===== config.mk =====
export PLATFORM = asap7
export DESIGN_NAME = mini_micro_ctrl_flat
export DESIGN_NICKNAME = d
export VERILOG_FILES = /design/src/rtl/mini_micro_ctrl_if.sv /design/src/rtl/mini_micro_ctrl.sv /design/src/flat_wrapper.sv
export SDC_FILE = /design/constraint.sdc
export NUM_CORES = 1
export LEC_CHECK = 0
export BUFFER_PORTS_ARGS = -buffer_cell BUFx2_ASAP7_75t_R
export CAP_MARGIN = 20
export CORE_ASPECT_RATIO = 0.9
export CORE_UTILIZATION = 45
export CORNER = BC
export CTS_CLUSTER_SIZE = 20
export DETAILED_ROUTE_END_ITERATION = 7
export PLACE_DENSITY = 0.75
export SETUP_SLACK_MARGIN = 50.0
export SYNTH_ARGS = -nofsm -noshare
export SYNTH_HDL_FRONTEND = slang
export SYNTH_SLANG_ARGS = --single-unit

===== constraint.sdc =====
# times in ps, capacitances in fF
create_clock -name clk -period 276 [get_ports clk]
set_input_delay 27.6 -clock clk [delete_from_list [all_inputs] [get_ports clk]]
set_output_delay 27.6 -clock clk [all_outputs]
set_load 1 [all_outputs]

===== src/rtl/mini_micro_ctrl_if.sv =====
// Bus bundle between the miniMicro sequencer and its program memory,
// register memory and ALU. master = sequencer, slave = memories/ALU side.
`timescale 1ns/1ps
interface mini_micro_ctrl_if #(
  parameter int unsigned ADDR_WIDTH = 9,
  parameter int unsigned DATA_WIDTH = 32
);
  localparam int unsigned OPC_WIDTH  = 5;
  localparam int unsigned FLAG_WIDTH = 4;

  logic [ADDR_WIDTH-1:0] imem_addr;
  logic [DATA_WIDTH-1:0] imem_rdata;
  logic [ADDR_WIDTH-1:0] rf_addr;
  logic                  rf_we;
  logic [DATA_WIDTH-1:0] rf_wdata;
  logic [DATA_WIDTH-1:0] rf_rdata;
  logic [OPC_WIDTH-1:0]  alu_op;
  logic [DATA_WIDTH-1:0] alu_a;
  logic [DATA_WIDTH-1:0] alu_b;
  logic [DATA_WIDTH-1:0] alu_result;
  logic [FLAG_WIDTH-1:0] alu_flags;

  modport master (
    output imem_addr, rf_addr, rf_we, rf_wdata, alu_op, alu_a, alu_b,
    input  imem_rdata, rf_rdata, alu_result, alu_flags
  );

  modport slave (
    input  imem_addr, rf_addr, rf_we, rf_wdata, alu_op, alu_a, alu_b,
    output imem_rdata, rf_rdata, alu_result, alu_flags
  );
endinterface


===== src/rtl/mini_micro_ctrl.sv =====
// miniMicro multi-cycle sequencer: owns the PC, fetches and decodes
// instruction words, sequences operand reads through the single-port
// register memory, drives the ALU and writes results back.
// Optional feature macro: MINI_MICRO_CTRL_STEP_EN (adds a single-step input).
// alu_a, alu_b and rf_wdata are gated views of registered state or of the
// memory/ALU registered outputs, because that data only arrives in the cycle
// it is consumed; every other output is a flop.
`timescale 1ns/1ps
module mini_micro_ctrl #(
  parameter int unsigned ADDR_WIDTH = 9,
  parameter int unsigned DATA_WIDTH = 32,
  parameter int unsigned CNT_WIDTH  = 16
) (
  input  logic                 clk,
  input  logic                 rst,
  input  logic                 run,
`ifdef MINI_MICRO_CTRL_STEP_EN
  input  logic                 step,
`endif
  mini_micro_ctrl_if.master    bus,
  output logic [3:0]           flags,
  output logic                 busy,
  output logic                 halted,
  output logic                 illegal,
  output logic [CNT_WIDTH-1:0] retired
);

  localparam int unsigned OPC_WIDTH = 5;
  localparam int unsigned RD_LSB    = OPC_WIDTH;
  localparam int unsigned RS1_LSB   = OPC_WIDTH + ADDR_WIDTH;
  localparam int unsigned RS2_LSB   = OPC_WIDTH + 2 * ADDR_WIDTH;
  localparam logic [OPC_WIDTH-1:0] OP_NOP = 5'd0;
  localparam logic [OPC_WIDTH-1:0] OP_CMP = 5'd18;

  typedef enum logic [2:0] {
    S_IDLE, S_FETCH, S_DECODE, S_RS1, S_RS2, S_EXEC, S_WB, S_HALT
  } state_t;

  state_t                state;
  logic [ADDR_WIDTH-1:0] pc;
  logic [DATA_WIDTH-1:0] ir;
  logic [DATA_WIDTH-1:0] a;
`ifdef MINI_MICRO_CTRL_STEP_EN
  logic                  single_step;
`endif

  logic [OPC_WIDTH-1:0]  opcode;
  logic [ADDR_WIDTH-1:0] rd;
  logic [ADDR_WIDTH-1:0] rs2;
  logic [OPC_WIDTH-1:0]  fetch_op;
  logic [ADDR_WIDTH-1:0] fetch_rs1;

  // Instruction field split of the latched word and of the word arriving in DECODE.
  assign opcode    = ir[OPC_WIDTH-1:0];
  assign rd        = ir[RD_LSB +: ADDR_WIDTH];
  assign rs2       = ir[RS2_LSB +: ADDR_WIDTH];
  assign fetch_op  = bus.imem_rdata[OPC_WIDTH-1:0];
  assign fetch_rs1 = bus.imem_rdata[RS1_LSB +: ADDR_WIDTH];

  // Data that only becomes valid in the consuming cycle is gated by state.
  assign bus.imem_addr = pc;
  assign bus.alu_a     = (state == S_EXEC) ? a : '0;
  assign bus.alu_b     = (state == S_EXEC) ? bus.rf_rdata : '0;
  assign bus.rf_wdata  = bus.rf_we ? bus.alu_result : '0;

  // Sequencer: state plus registered outputs computed for the state being entered.
  always_ff @(posedge clk or negedge rst) begin
    if (!rst) begin
      state       <= S_IDLE;
      pc          <= '0;
      ir          <= '0;
      a           <= '0;
      flags       <= '0;
      retired     <= '0;
      illegal     <= 1'b0;
      busy        <= 1'b0;
      halted      <= 1'b0;
      bus.rf_addr <= '0;
      bus.rf_we   <= 1'b0;
      bus.alu_op  <= '0;
`ifdef MINI_MICRO_CTRL_STEP_EN
      single_step <= 1'b0;
`endif
    end else begin
      bus.rf_addr <= '0;
      bus.rf_we   <= 1'b0;
      bus.alu_op  <= '0;
      case (state)
        S_IDLE: begin
          if (run) begin
            state <= S_FETCH;
            busy  <= 1'b1;
`ifdef MINI_MICRO_CTRL_STEP_EN
            single_step <= 1'b0;
          end else if (step) begin
            state       <= S_FETCH;
            busy        <= 1'b1;
            single_step <= 1'b1;
`endif
          end
        end
        S_FETCH: state <= S_DECODE;
        S_DECODE: begin
          ir <= bus.imem_rdata;
          if (fetch_op == OP_NOP) begin
            state <= S_WB;
          end else if (fetch_op <= OP_CMP) begin
            state       <= S_RS1;
            bus.rf_addr <= fetch_rs1;
          end else begin
            state   <= S_HALT;
            illegal <= 1'b1;
            busy    <= 1'b0;
            halted  <= 1'b1;
          end
        end
        S_RS1: begin
          state       <= S_RS2;
          bus.rf_addr <= rs2;
        end
        S_RS2: begin
          state      <= S_EXEC;
          a          <= bus.rf_rdata;
          bus.alu_op <= opcode;
        end
        S_EXEC: begin
          state <= S_WB;
          if (opcode != OP_CMP) begin
            bus.rf_we   <= 1'b1;
            bus.rf_addr <= rd;
          end
        end
        S_WB: begin
          if (opcode != OP_NOP) flags <= bus.alu_flags;
          pc      <= pc + ADDR_WIDTH'(1);
          retired <= retired + CNT_WIDTH'(1);
`ifdef MINI_MICRO_CTRL_STEP_EN
          if (run && !single_step) begin
`else
          if (run) begin
`endif
            state <= S_FETCH;
          end else begin
            state <= S_IDLE;
            busy  <= 1'b0;
          end
        end
        S_HALT: state <= S_HALT;
        default: begin
          state <= S_IDLE;
          busy  <= 1'b0;
        end
      endcase
    end
  end

endmodule


===== src/flat_wrapper.sv =====
// flat-port wrapper written by rule: the top's interface ports become plain ports
module mini_micro_ctrl_flat 
#(
  parameter int unsigned ADDR_WIDTH = 9,
  parameter int unsigned DATA_WIDTH = 32,
  parameter int unsigned CNT_WIDTH  = 16
)
  (clk, rst, run, flags, busy, halted, illegal, retired, bus_imem_addr, bus_rf_addr, bus_rf_we, bus_rf_wdata, bus_alu_op, bus_alu_a, bus_alu_b, bus_imem_rdata, bus_rf_rdata, bus_alu_result, bus_alu_flags);
  mini_micro_ctrl_if #(.ADDR_WIDTH(ADDR_WIDTH), .DATA_WIDTH(DATA_WIDTH)) bus_i ();
  input  logic clk;
  input  logic rst;
  input  logic run;
  output logic [3:0] flags;
  output logic busy;
  output logic halted;
  output logic illegal;
  output logic [CNT_WIDTH-1:0] retired;
  output wire logic [$bits(bus_i.imem_addr)-1:0] bus_imem_addr;
  output wire logic [$bits(bus_i.rf_addr)-1:0] bus_rf_addr;
  output wire logic [$bits(bus_i.rf_we)-1:0] bus_rf_we;
  output wire logic [$bits(bus_i.rf_wdata)-1:0] bus_rf_wdata;
  output wire logic [$bits(bus_i.alu_op)-1:0] bus_alu_op;
  output wire logic [$bits(bus_i.alu_a)-1:0] bus_alu_a;
  output wire logic [$bits(bus_i.alu_b)-1:0] bus_alu_b;
  input wire logic [$bits(bus_i.imem_rdata)-1:0] bus_imem_rdata;
  input wire logic [$bits(bus_i.rf_rdata)-1:0] bus_rf_rdata;
  input wire logic [$bits(bus_i.alu_result)-1:0] bus_alu_result;
  input wire logic [$bits(bus_i.alu_flags)-1:0] bus_alu_flags;
  assign bus_imem_addr = bus_i.imem_addr;
  assign bus_rf_addr = bus_i.rf_addr;
  assign bus_rf_we = bus_i.rf_we;
  assign bus_rf_wdata = bus_i.rf_wdata;
  assign bus_alu_op = bus_i.alu_op;
  assign bus_alu_a = bus_i.alu_a;
  assign bus_alu_b = bus_i.alu_b;
  assign bus_i.imem_rdata = bus_imem_rdata;
  assign bus_i.rf_rdata = bus_rf_rdata;
  assign bus_i.alu_result = bus_alu_result;
  assign bus_i.alu_flags = bus_alu_flags;
  mini_micro_ctrl #(.ADDR_WIDTH(ADDR_WIDTH), .DATA_WIDTH(DATA_WIDTH), .CNT_WIDTH(CNT_WIDTH)) u_core (.clk(clk), .rst(rst), .run(run), .bus(bus_i), .flags(flags), .busy(busy), .halted(halted), .illegal(illegal), .retired(retired));
endmodule

=== After elaboration in Yosys (flattened, before gate mapping) ===
Index checks and enable logic that the tools add are counted.
W data, S select, Z words.

* Register bits: 113
* Output and inout bits: 143
* Word-level logic and storage cells: 55
* Input bits: 103

* $lt $le $gt $ge: 1
* Add/sub/neg operators: 2
* Muxes and demuxes: 20
* Reductions and logical operators: 7
* Equality and inequality tests: 12
* Bitwise logic cells: 2

{| class="wikitable"
|+ Operators with widths
! kind !! number
|-
| $mux W32 || 3
|-
| $mux W9 || 3
|-
| $pmux W9 S3 || 1
|-
| $pmux W3 S8 || 1
|-
| $add A16 B1 Y16 const B || 1
|-
| $eq A3 B3 Y1 const B || 4
|-
| $add A9 B1 Y9 const B || 1
|-
| $mux W3 || 3
|-
| $ne A2 B2 Y1 const B || 4
|-
| $mux W1 || 7
|-
| $eq A3 B2 Y1 const B || 2
|-
| $le A5 B5 Y1 const B || 1
|-
| $logic_not A5 Y1 || 1
|-
| $mux W5 || 1
|-
| $ne A5 B5 Y1 const B || 1
|-
| $reduce_and A5 Y1 || 1
|-
| $reduce_bool A5 Y1 || 1
|-
| $eq A3 B1 Y1 const B || 1
|-
| $logic_not A3 Y1 || 1
|-
| $pmux W1 S3 || 1
|-
| $reduce_and A3 Y1 || 1
|-
| $reduce_bool A3 Y1 || 1
|-
| $not A1 Y1 || 2
|-
| $reduce_and A2 Y1 || 1
|}

=== Longest topological paths before layout ===
Gate-level depths: netlist (run 1).

* Word-level depth: 4
* Depth in mapped cells: 6
* Depth with buffers taken out: 4

=== Worst setup path before layout (run 1) ===
No wires, ideal clock.

* Path kind: reg-to-reg
* Start: register u_core.state[0]
* End: register u_core.pc[6] (netlist: u_core.bus.imem_addr[6])
* Arrival: 168.9 ps
* Clock period less this slack: 183.6 ps
* Required time: 261.3 ps
* Stages on the path, launching flop included: 6
* Setup time: 14.7 ps
* Setup slack: 92.4 ps
* Path buffers: 1
* Path through: DFFASRHQNx1 INVx1 BUFx3 OR4x1 OR4x1 XNOR2x2

* Longest elaborated chain between the ends: 1

{| class="wikitable"
|+ Ends and longest elaborated chain
! what !! RTL line !! text
|-
| start, declared || mini_micro_ctrl.sv:39 || <nowiki>state_t state;</nowiki>
|-
| start signal, assigned || mini_micro_ctrl.sv:69 || <nowiki>state <= S_IDLE;</nowiki>
|-
| start signal, assigned || mini_micro_ctrl.sv:91 || <nowiki>state <= S_FETCH;</nowiki>
|-
| start signal, assigned || mini_micro_ctrl.sv:102 || <nowiki>S_FETCH: state <= S_DECODE;</nowiki>
|-
| $eq A3 B3 Y1 || mini_micro_ctrl.sv:88 || <nowiki>case (state)</nowiki>
|-
| end signal, assigned || mini_micro_ctrl.sv:135 || <nowiki>pc <= pc + ADDR_WIDTH'(1);</nowiki>
|-
| end, declared || mini_micro_ctrl.sv:40 || <nowiki>logic [ADDR_WIDTH-1:0] pc;</nowiki>
|}

No other way between the ends.
A chain may end at the register's enable or synchronous reset.

=== Worst setup path after layout (run 1) ===
* Start: register u_core.state[0]
* End: output bus_alu_a[2]

* Longest elaborated chain between the ends: 2

{| class="wikitable"
|+ Ends and longest elaborated chain
! what !! RTL line !! text
|-
| $eq A3 B3 Y1 || mini_micro_ctrl.sv:62 || <nowiki>assign bus.alu_a = (state == S_EXEC) ? a : '0;</nowiki>
|-
| $mux W32 || mini_micro_ctrl.sv:62 ||
|-
| end, declared || flat_wrapper.sv:23 || <nowiki>output wire logic [$bits(bus_i.alu_a)-1:0] bus_alu_a;</nowiki>
|}

No other way between the ends.

==> impl_metrics.py, run 1 <==
metrics = {
    "critical_path": {
        "crit_family": "simple AND/OR/NAND/NOR gates",
        "crit_type": "reg -> out",
        "r2r-start": "u_core.state[2]",
        "cp.arrival_ps": 203,
        "reg2reg_depth": 5,
        "rrSetupSlack_ps": 59,
        "worstSetupStartpointType": "flop",
        "critPathBufInv": 2,
        "r2r_end": "u_core.retired[10]",
        "cp.required_ps": 248,
        "path_cells": "OR3x4 > BUFx6f > NOR2x1 > BUFx2",
        "slowest_stage": "DFFASRHQNx1",
        "crit_fanout": 8,
        "slowest_delay_ps": 55,
        "crit_path_end_kind": "output pin",
    },
    "timing": {
        "finalSetupTns_ps": 0,
        "period_minus_slack_ps": 231,
        "rsz0062_at_grt": "true",
        "skew_ps": 3.10,
        "period_share_pct": 83.7,
        "finalHoldViolCount": 0,
        "tightest_slew_ps": 129,
        "slew_viol_final": 0,
        "timing.fmax_mhz": 4330,
        "finalSetupViolCount": 0,
        "relSlewSlack_pct": 59.6,
    },
    "min_path": {
        "hold_end": "u_core.a[0]",
        "hold_path.class": "in -> reg",
        "hold_depth": 3,
        "hp-start": "bus_rf_rdata[0]",
    },
    "power": {
        "leakagePower_nw": 62.5,
        "ir_drop_uv": 6300,
        "power.density_nw_per_um2": 24700,
    },
    "final_layout": {
        "area_delta_synth_final_pct": 50.4,
        "multi_input_area_sq_um": 33.4,
        "design_area_sq_um": 114,
        "nFillCells": 830,
        "nNetsFinal": 1061,
        "register_area_sq_um": 39.4,
        "final_layout_size_suffix_gt1_share_pct": 52.9,
        "antenna_cells": 0,
    },
    "synth": {
        "yosys_warnings": 1,
        "syn-cell-area_sq_um": 75.6,
        "ys.flop_type": "DFFASRHQNx1",
        "ys_seq_area_share_pct": 52.1,
        "yosysUniqueCellTypes": 24,
        "synth_comb_area_leader": "simple AND/OR/NAND/NOR gates",
        "synthCells": 520,
        "synth_adder_area_share_pct": 0,
        "synth_compound_area_share_pct": 11.2,
        "avgSynthCellArea_sq_um": 0.145,
        "synth-async-reset-ratio_pct": 100,
        "ys_ff_latch": 104,
        "synth_xor_area_share_pct": 4.38,
        "synthSimpleGateAreaFrac_pct": 25.2,
    },
    "drt": {
        "viasPerCell": 6.06,
        "routed_wl_um": 1990,
        "firstDrtPassIters": 3,
        "drt_iter0_drc": 155,
        "ant_nets": 0,
        "drc": 0,
        "wl_per_cell_um": 1.89,
        "via_count": 6386,
    },
    "clock_network": {
        "ctsRootBufferMaster": "BUFx4",
        "clock_latency_ps": 50,
        "cts_tree": "done",
        "htree_levels": 3,
        "cts.sink_count": 104,
        "numCtsBuffers": 9,
        "clkTransAtPathRegs_ps": 22,
        "clock_path_buffers": 2,
    },
    "placement": {
        "post_dp_cell_area_sq_um": 99.7,
        "dp_hpwl_um": 1410,
        "io_buffers": 245,
        "place_congestion": 0.587,
    },
    "floorplanning": {
        "io_pins": 246,
        "fp.dieH_um": 14.3,
        "row_count": 45,
        "coreArea_sq_um": 165,
        "die_area_sq_um": 224,
        "die_w_um": 15.7,
        "start_util_pct": 45.7,
    },
    "flow_run": {
        "max_cap_viol_count": 0,
    },
    "global_routing": {
        "grt_pass1_vias": 5989,
        "grt_pass1_wl_um": 2920,
        "grt_max_degree": 41,
        "overflow": 0,
        "grtUsageTotal_pct": 10.1,
    },
    "outcome": {
        "status": "finished clean",
    },
}
==> worst min-delay path, stage by stage <==
cell    delay (ps)
BUFx2           11
BUFx2           13
AO21x1          15
==> timing repair <==
action / 4_1_cts / 5_1_grt
gates resized for setup: 30 / 112
setup buffers: 7 / 5
setup endpoints to repair: 96 / 64
gates cloned: 3 / 0
hold endpoints to repair: 69 / 12
hold buffers: 69 / 12
pin swaps: 2 / 27
==> metrics by stage <==
step | util [%] | worst slack (ps) | total power, W | hold slack (ps) | cells
6_report | 68.8 | 45.1 | 0.00281 | 2.40 | 1053
5_1_grt | 68.8 | 38.5 | 0.00290 | -0.0629 | 1053
4_1_cts | 65.4 | 48.5 | 0.00264 | 0.00367 | 1036
3_5_place_dp | 60.3 | 53.7 | 0.00223 | 38.0 | 941
3_3_place_gp | 60.3 | 56.8 | 0.00220 | 37.4 | 941
2_1_floorplan | - | 92.4 | 0.00188 | 10.7 | 623
==> Yosys cell counts, types with 6 or more instances <==
library cell	count	area share, %
OR4x1	13	1.8
OA21x2	8	1.1
AND2x2	86	9.9
INVx1	68	3.9
XNOR2x2	13	2.8
NOR2x1	78	9.0
AND3x1	6	0.69
AO21x1	57	6.6
AO222x2	9	2.1
OAI21x1	7	1.1
OR3x1	15	1.7
DFFASRHQNx1	104	52
BUFx2	26	2.5
XNOR2x1	7	1.6
==> layout by cell type (no fill, tap or decap), types with 9 or more instances in the layout <==
master       instances
BUFx2              281
DFFASRHQNx1        104
TIEHIx1            104
NOR2x1              67
INVx1               64
AND2x2              57
AO21x1              57
BUFx3               43
BUFx6f              31
AND2x4              29
OR3x1               14
OR4x1               13
XNOR2x2             13
NOR2x2              11
AO222x2              9
BUFx4                9
==> cells by family after synthesis <==
family | count (synthesis)
AO/OA/AOI/OAI | 83
buffers and inverters | 98
other | 1
flip-flops | 104
XOR/XNOR | 20
AND/OR/NAND/NOR | 214
==> layout make-up <==
type                            instances  share of cell area, %
Tie cell                              104                   4.00
Multi-Input combinational cell        317                   29.4
Inverter                               68                   2.72
Clock buffer                           13                   1.29
Timing Repair Buffer                  354                   25.4
Tap cell                               90                   2.31
Sequential cell                       104                   34.7
Clock inverter                          3                  0.256
==> report_power, final <==
group / internal, W / switching (W) / leakage, nW
Sequential: 0.000812 / 0.000177 / 11.5
Combinational: 0.000825 / 0.000669 / 49.6
Clock: 0.000137 / 0.000190 / 1.38
Total: 0.00177 / 0.00104 / 62.5
==> flip-flops by register name, summed over array words and instances (netlist names) <==
signal                flops
u_core.a                 32
u_core.ir                23
u_core.retired           16
u_core.bus.imem_addr      9
u_core.bus.rf_addr        9
u_core.bus.alu_op         5
u_core.flags              4
u_core.state              3
u_core.bus.rf_we          1
u_core.busy               1
u_core.halted             1
==> routing by layer <==
metal	wire length, um	global-route usage [%]	vias up
M1	-	-	2401
M2	674	21.8	3408
M3	981	19.8	465
M4	236	3.74	112
M5	101	4.15	0
M6	0	0	0
M7	0	0	-
==> how the worst max path moves through the flow <==
stage                     depth (start not counted)  slack (ps)             from                 endpoint
after CTS                                         5          48  u_core.state[1]            bus_alu_b[25]
after global placement                            4          57  u_core.state[0]       u_core.retired[10]
after detailed placement                          4          54  u_core.state[0]       u_core.retired[10]
after floorplan                                   5          92  u_core.state[0]  u_core.bus.imem_addr[6]
after global routing                              4          38  u_core.state[0]             bus_alu_a[2]
final                                             4          45  u_core.state[0]             bus_alu_a[2]
(Power assumes the default switching activity.)
==> run 2: changes to the inputs <==
--- a/config.mk
+++ b/config.mk
@@ -5,6 +5,7 @@
 export SDC_FILE = /design/constraint.sdc
 export NUM_CORES = 1
 export LEC_CHECK = 0
+export ABC_AREA = 1
 export BUFFER_PORTS_ARGS = -buffer_cell BUFx2_ASAP7_75t_R
 export CAP_MARGIN = 20
 export CORE_ASPECT_RATIO = 0.9
@@ -12,7 +13,7 @@
 export CORNER = BC
 export CTS_CLUSTER_SIZE = 20
 export DETAILED_ROUTE_END_ITERATION = 7
-export PLACE_DENSITY = 0.75
+export PLACE_DENSITY = 0.74
 export SETUP_SLACK_MARGIN = 50.0
 export SYNTH_ARGS = -nofsm -noshare
 export SYNTH_HDL_FRONTEND = slang
==> constraint.sdc (replaced) <==
# times in ps, capacitances in fF
create_clock -name clk -period 240 [get_ports clk]
set_input_delay 24 -clock clk [delete_from_list [all_inputs] [get_ports clk]]
set_output_delay 24 -clock clk [all_outputs]
set_load 1 [all_outputs]
==> run 2 against run 1 <==
Net effect:
- die area increased by 7.7%
- critical path depth rose by 2
- sequential power up 20%
- highest routed layer unchanged
- register-to-register slack worse by 36 ps
- setup slack lost 26 ps
- first-iteration DRC count grew 21%
- largest power group unchanged
==> impl_metrics.py, run 2 <==
metrics = {
    "synth": {
        "synth-async-reset-ratio_pct": 100,
        "synth_common_cells": "DFFASRHQNx1 (104), INVx1 (80), NOR2x1 (57), NAND2x1 (54), AND2x2 (46)",
        "ys_seq_area_share_pct": 47.9,
        "synth.area.top_cells": "DFFASRHQNx1 (48%), NOR2x1 (6.1%), NAND2x1 (5.7%)",
        "yosysUniqueCellTypes": 29,
        "ys_ff_latch": 104,
        "avgSynthCellArea_sq_um": 0.140,
        "post-synth-top-count-cell": "DFFASRHQNx1",
        "ys.flop_type": "DFFASRHQNx1",
        "yosys_warnings": 1,
        "synth_top_cell_area_share_pct": 47.9,
        "syn-cell-area_sq_um": 82.4,
        "synthCells": 589,
        "yosys.area.top_type": "DFFASRHQNx1",
    },
    "clock_network": {
        "clkTransAtPathRegs_ps": 23,
        "numCtsBuffers": 9,
        "clock_latency_ps": 50,
        "htree_levels": 3,
        "ctsRootBufferMaster": "BUFx4",
        "clock_path_buffers": 2,
        "cts.sink_count": 104,
        "cts_tree": "done",
    },
    "critical_path": {
        "slowest_stage": "DFFASRHQNx1",
        "timing.critical_path.from": "u_core.state[2]",
        "crit_top_cell": "BUFx6f",
        "cp.arrival_ps": 197,
        "cp.required_ps": 216,
        "slowest_delay_ps": 49,
        "crit_fanout": 7,
        "crit_type": "reg -> out",
        "r2r-start": "u_core.state[2]",
        "crit_family": "buffers and inverters",
        "crit_path_end_kind": "output pin",
        "path_cells": "BUFx3 > INVx5 > BUFx6f > BUFx6f > AND4x1 > BUFx2",
        "worstSetupStartpointType": "flop",
        "critPathBufInv": 5,
    },
    "global_routing": {
        "grt_max_degree": 44,
        "grt_pass1_vias": 6668,
        "grtUsageTotal_pct": 10.3,
        "grt.busiest_layer": "M2",
        "overflow": 0,
        "grt_pass1_wl_um": 3270,
        "grt_use_m2_pct": 24.2,
        "grt_use_m4_pct": 3.50,
        "use_m3_pct": 18.9,
    },
    "min_path": {
        "hold_path.class": "in -> async",
    },
    "final_layout": {
        "mostFrequentLayoutCells": "BUFx2 (292), DFFASRHQNx1 (104), TIEHIx1 (104)",
        "layout_commonest_cell": "BUFx2",
        "nNetsFinal": 1186,
        "area_delta_synth_final_pct": 54.3,
        "largest_reg_flops": 32,
        "regMostFlops": "u_core.a",
        "final_layout_size_suffix_gt1_share_pct": 53.8,
        "nFillCells": 917,
        "reg_top3": "u_core.a: 32 flops, u_core.ir: 23 flops, u_core.retired: 16 flops",
        "antenna_cells": 0,
    },
    "timing": {
        "period_minus_slack_ps": 221,
        "relSlewSlack_pct": 78.4,
        "finalHoldViolCount": 0,
        "timing.fmax_mhz": 4530,
        "tightest_slew_ps": 69.0,
        "skew_ps": 4.00,
        "finalSetupTns_ps": 0,
        "worst_hold_slack_ps": 1.27,
        "slew_viol_final": 0,
        "rsz0062_at_grt": "true",
        "finalSetupViolCount": 0,
        "period_share_pct": 91.9,
    },
    "floorplanning": {
        "coreArea_sq_um": 180,
        "die_w_um": 16.3,
        "row_count": 47,
        "start_util_pct": 45.7,
        "die_area_sq_um": 241,
        "io_pins": 246,
        "fp.dieH_um": 14.8,
    },
    "drt": {
        "wl_m4_um": 276,
        "drt_iter0_drc": 187,
        "drc": 0,
        "viasPerCell": 6.12,
        "m3_wirelength_um": 981,
        "wl_per_cell_um": 1.82,
        "firstDrtPassIters": 4,
        "routed_wl_um": 2150,
        "ant_nets": 0,
        "m2Wirelength_um": 763,
        "via_count": 7228,
    },
    "placement": {
        "dp_hpwl_um": 1420,
        "place_congestion": 0.556,
        "io_buffers": 245,
    },
    "power": {
        "power.density_nw_per_um2": 31100,
        "ir_drop_uv": 8300,
        "leakagePower_nw": 73.0,
    },
    "flow_run": {
        "max_cap_viol_count": 0,
    },
    "outcome": {
        "status": "finished clean",
    },
}
-- run 2: worst paths after layout --
check,to,slack [ps],cells past startpoint
worst max-delay path,bus_alu_b[25],19,6
worst min-delay path,u_core.bus.rf_addr[4],1,3
worst max register to register,u_core.a[23],23,10
worst min register to register,u_core.bus.alu_op[4],37,1
max in group asynchronous,u_core.ir[11],211,3
min in group clk,u_core.ir[28],7,4
-- run 2: worst min-delay path: stages --
cell,delay (ps)
BUFx2,10
BUFx2,16
BUFx6f,23
-- run 2: power breakdown --
group	total (W)	internal [W]	leakage [nW]	switching (W)
registers	0.00119	0.000972	11.8	0.000219
logic	0.00237	0.00127	59.6	0.00110
clock network	0.000398	0.000182	1.57	0.000216
total	0.00396	0.00242	73.0	0.00154
-- run 2: timing repair --
item	in CTS	in global routing
endpoints found under the setup margin	177	167
gates resized for setup	109	84
setup buffers	21	14
cloned	9	7
hold buffers	108	0
pin swaps	11	11
hold endpoints to repair	89	0
-- run 2: kinds of logic after synthesis --
logic type	count (synthesis)	synth area share, %
AND/OR/NAND/NOR	245	28.2
buffers and inverters	120	7.91
flip-flops	104	47.9
AO/OA/AOI/OAI	101	12.4
XOR/XNOR	18	3.51
other	1	0.0531
-- run 2: final cells by class --
type                    instances  area, sq um  share of cell area (%)
inverters                      83         3.83                    3.02
repair buffers                417         35.6                    28.0
well taps                      94         2.74                    2.16
flip-flops and latches        104         39.4                    31.0
multi-input cells             364         39.0                    30.7
tie cells                     104         4.55                    3.58
clock buffers                  12         1.62                    1.27
clock inverters                 3        0.262                   0.207
-- run 2: stage by stage --
step | cell area, sq um | power [W] | utilization (%) | cells | setup slack [ps]
floorplan | 86.9 | 0.00248 | - | 692 | 42.3
global placement | 106 | 0.00288 | 58.9 | 1007 | 29.8
detailed placement | 106 | 0.00289 | 58.9 | 1007 | 28.1
CTS | 122 | 0.00364 | 67.5 | 1160 | 19.7
global route | 127 | 0.00409 | 70.5 | 1181 | 11.2
finish | 127 | 0.00396 | 70.5 | 1181 | 19.5
-- run 2: per-layer routing --
layer  vias up  share of wire [%]
M1        2755                  -
M2        3764                 36
M3         564                 46
M4         145                 13
M5           0                5.8
M6           0                  0
M7           -                  0
==> run 3: changes to the inputs <==
--- a/config.mk
+++ b/config.mk
@@ -13,7 +13,7 @@
 export CORNER = BC
 export CTS_CLUSTER_SIZE = 20
 export DETAILED_ROUTE_END_ITERATION = 7
-export PLACE_DENSITY = 0.74
+export PLACE_DENSITY = 0.77
 export SETUP_SLACK_MARGIN = 50.0
 export SYNTH_ARGS = -nofsm -noshare
 export SYNTH_HDL_FRONTEND = slang
==> constraint.sdc (replaced) <==
# times in ps, capacitances in fF
create_clock -name clk -period 180 [get_ports clk]
set_input_delay 18 -clock clk [delete_from_list [all_inputs] [get_ports clk]]
set_output_delay 18 -clock clk [all_outputs]
set_load 1 [all_outputs]
==> run 3 against run 2 <==
Net effect:
- the flow now finishes with violations (setup timing)
- hold slack improved by 0.31 ps
- setup slack worse by 54 ps
- count of clock-buffer cells in the layout rose by 1
- sequential share of layout area decreased by 3.6 points
- utilization grew 9.3 points
- flip-flop and latch count did not move
- clock skew fell by 0.40 ps
- power grew 54%
- critical path type unchanged
- register-to-register slack got worse by 57 ps
- combinational power up 70%
==> impl_metrics.py, run 3 (synthesis results as in run 2) <==
metrics = {
    "outcome": {
        "status": "finished, violations left",
        "violations": "setup timing",
    },
    "clock_network": {
        "clkTransAtPathRegs_ps": 22,
        "ctsRootBufferMaster": "BUFx4",
        "htree_levels": 3,
        "numCtsBuffers": 9,
        "cts.sink_count": 104,
        "cts_tree": "done",
        "clock_latency_ps": 50,
        "clock_path_buffers": 2,
    },
    "timing": {
        "finalSetupTns_ps": -3429,
        "skew_ps": 3.60,
        "finalHoldViolCount": 0,
        "period_share_pct": 119,
        "timing.fmax_mhz": 4670,
        "finalSetupViolCount": 161,
        "rsz0062_at_grt": "true",
        "slew_viol_final": 0,
        "relSlewSlack_pct": 76.3,
        "fin_ws_ps": -34.2,
        "tightest_slew_ps": 76.0,
        "period_minus_slack_ps": 214,
    },
    "final_layout": {
        "regMostFlops": "u_core.a",
        "nNetsFinal": 1287,
        "reg_top3": "u_core.a: 32 flops, u_core.ir: 23 flops, u_core.retired: 16 flops",
        "mostFrequentLayoutCells": "BUFx2 (261), BUFx3 (148), DFFASRHQNx1 (104), TIEHIx1 (104), BUFx6f (88)",
        "area_delta_synth_final_pct": 74.7,
        "final_layout_size_suffix_gt1_share_pct": 59.7,
        "layout_commonest_cell": "BUFx2",
        "fin_cells": 1282,
        "largest_reg_flops": 32,
        "nFillCells": 716,
        "antenna_cells": 0,
    },
    "drt": {
        "drt_iter0_drc": 173,
        "firstDrtPassIters": 4,
        "viasPerCell": 6.40,
        "via_count": 8210,
        "drc": 0,
        "routed_wl_um": 2660,
        "wl_per_cell_um": 2.07,
        "ant_nets": 0,
    },
    "global_routing": {
        "grt_use_m2_pct": 24.8,
        "grt_pass1_vias": 7274,
        "use_m3_pct": 22.2,
        "grtUsageTotal_pct": 11.4,
        "overflow": 0,
        "grt_max_degree": 33,
        "grt_pass1_wl_um": 3570,
        "grt_use_m4_pct": 4.14,
        "grt.busiest_layer": "M2",
    },
    "power": {
        "ir_drop_uv": 12700,
        "power.density_nw_per_um2": 42400,
        "leakagePower_nw": 94.0,
    },
    "min_path": {
        "hp-start": "run",
        "hold_path.class": "in -> reg",
        "hold_depth": 3,
    },
    "critical_path": {
        "reg2reg_depth": 10,
        "rrSetupSlack_ps": -34,
        "critPathCapture": "bus_alu_a[0]",
        "cp.required_ps": 162,
        "crit_path_end_kind": "output pin",
        "crit_type": "reg -> out",
        "r2r-start": "u_core.state[0]",
        "worstSetupStartpointType": "flop",
        "r2r_end": "u_core.retired[9]",
        "cp.arrival_ps": 196,
        "crit_fanout": 16,
        "timing.critical_path.from": "u_core.state[1]",
    },
    "placement": {
        "place_congestion": 0.561,
        "dpl.cell_count": 1034,
        "io_buffers": 245,
        "dp_hpwl_um": 1500,
    },
    "flow_run": {
        "max_cap_viol_count": 0,
    },
    "floorplanning": {
        "row_count": 47,
        "coreArea_sq_um": 180,
        "die_area_sq_um": 241,
        "io_pins": 246,
        "fp.dieH_um": 14.8,
        "start_util_pct": 45.7,
        "die_w_um": 16.3,
    },
}
-- run 3: cell types whose count changed in the layout (fill, tap and decap cells not counted), sizes merged --
cell	delta
BUF	+101
INV	-1
NOR2	+1
-- run 3: worst min-delay path by stage --
| stage | slack [ps] | to |
|---|---|---|
| 6_report | 2 | u_core.state[0] |
| 3_3_place_gp | 31 | u_core.flags[1] |
| 2_1_floorplan | 1 | u_core.a[0] |
| 3_5_place_dp | 32 | u_core.flags[3] |
| 5_1_grt | -0.3 | u_core.state[0] |
| 4_1_cts | 0.02 | u_core.flags[1] |
-- run 3: final cells by class --
type | instances | area [sq um] | share of cell area [%]
well taps | 94 | 2.74 | 1.91
clock buffers | 13 | 1.52 | 1.05
clock inverters | 2 | 0.160 | 0.111
inverters | 83 | 4.13 | 2.87
repair buffers | 517 | 49.8 | 34.6
flip-flops and latches | 104 | 39.4 | 27.4
tie cells | 104 | 4.55 | 3.16
multi-input cells | 365 | 41.5 | 28.9
-- run 3: worst max-delay path: stages (launching register included) --
cell and delay (ps):
DFFASRHQNx1 50, INVx2 10, OR3x2 34, BUFx12f 20, NOR2x1 11, BUFx2 15
-- run 3: per-stage QoR --
| stage | power (W) | instance area [sq um] | hold WS [ps] | setup WS [ps] | utilization (%) |
|---|---|---|---|---|---|
| after floorplan | 0.00335 | 87.5 | 1.10 | -16.5 | - |
| after global placement | 0.00395 | 109 | 31.4 | -7.93 | 60.4 |
| after detailed placement | 0.00397 | 109 | 31.7 | -13.2 | 60.4 |
| after CTS | 0.00508 | 129 | 0.0229 | -32.4 | 71.7 |
| after global routing | 0.00627 | 144 | -0.263 | -42.4 | 79.8 |
| final | 0.00610 | 144 | 1.58 | -34.2 | 79.8 |
-- run 3: what timing repair did --
item,4_1_cts,5_1_grt
setup endpoints to repair,247,247
hold buffers,121,5
cloned,14,14
pin swaps,18,26
setup buffers,21,58
endpoints found under the hold margin,89,5
gates resized for setup,177,211
-- run 3: power breakdown --
part | internal [W] | leakage (nW) | total, W | switching (W)
clock | 0.000208 | 1.30 | 0.000488 | 0.000280
combinational | 0.00231 | 80.8 | 0.00402 | 0.00172
sequential | 0.00130 | 11.8 | 0.00159 | 0.000294
total | 0.00381 | 94.0 | 0.00610 | 0.00229
-- run 3: metal layers --
layer / routed length, um / vias to the layer above
M2: 850 / 4363
M5: 140 / 4
M4: 340 / 160
M1: - / 2957
M6: 0 / 0
M3: 1330 / 726
M7: 0 / -
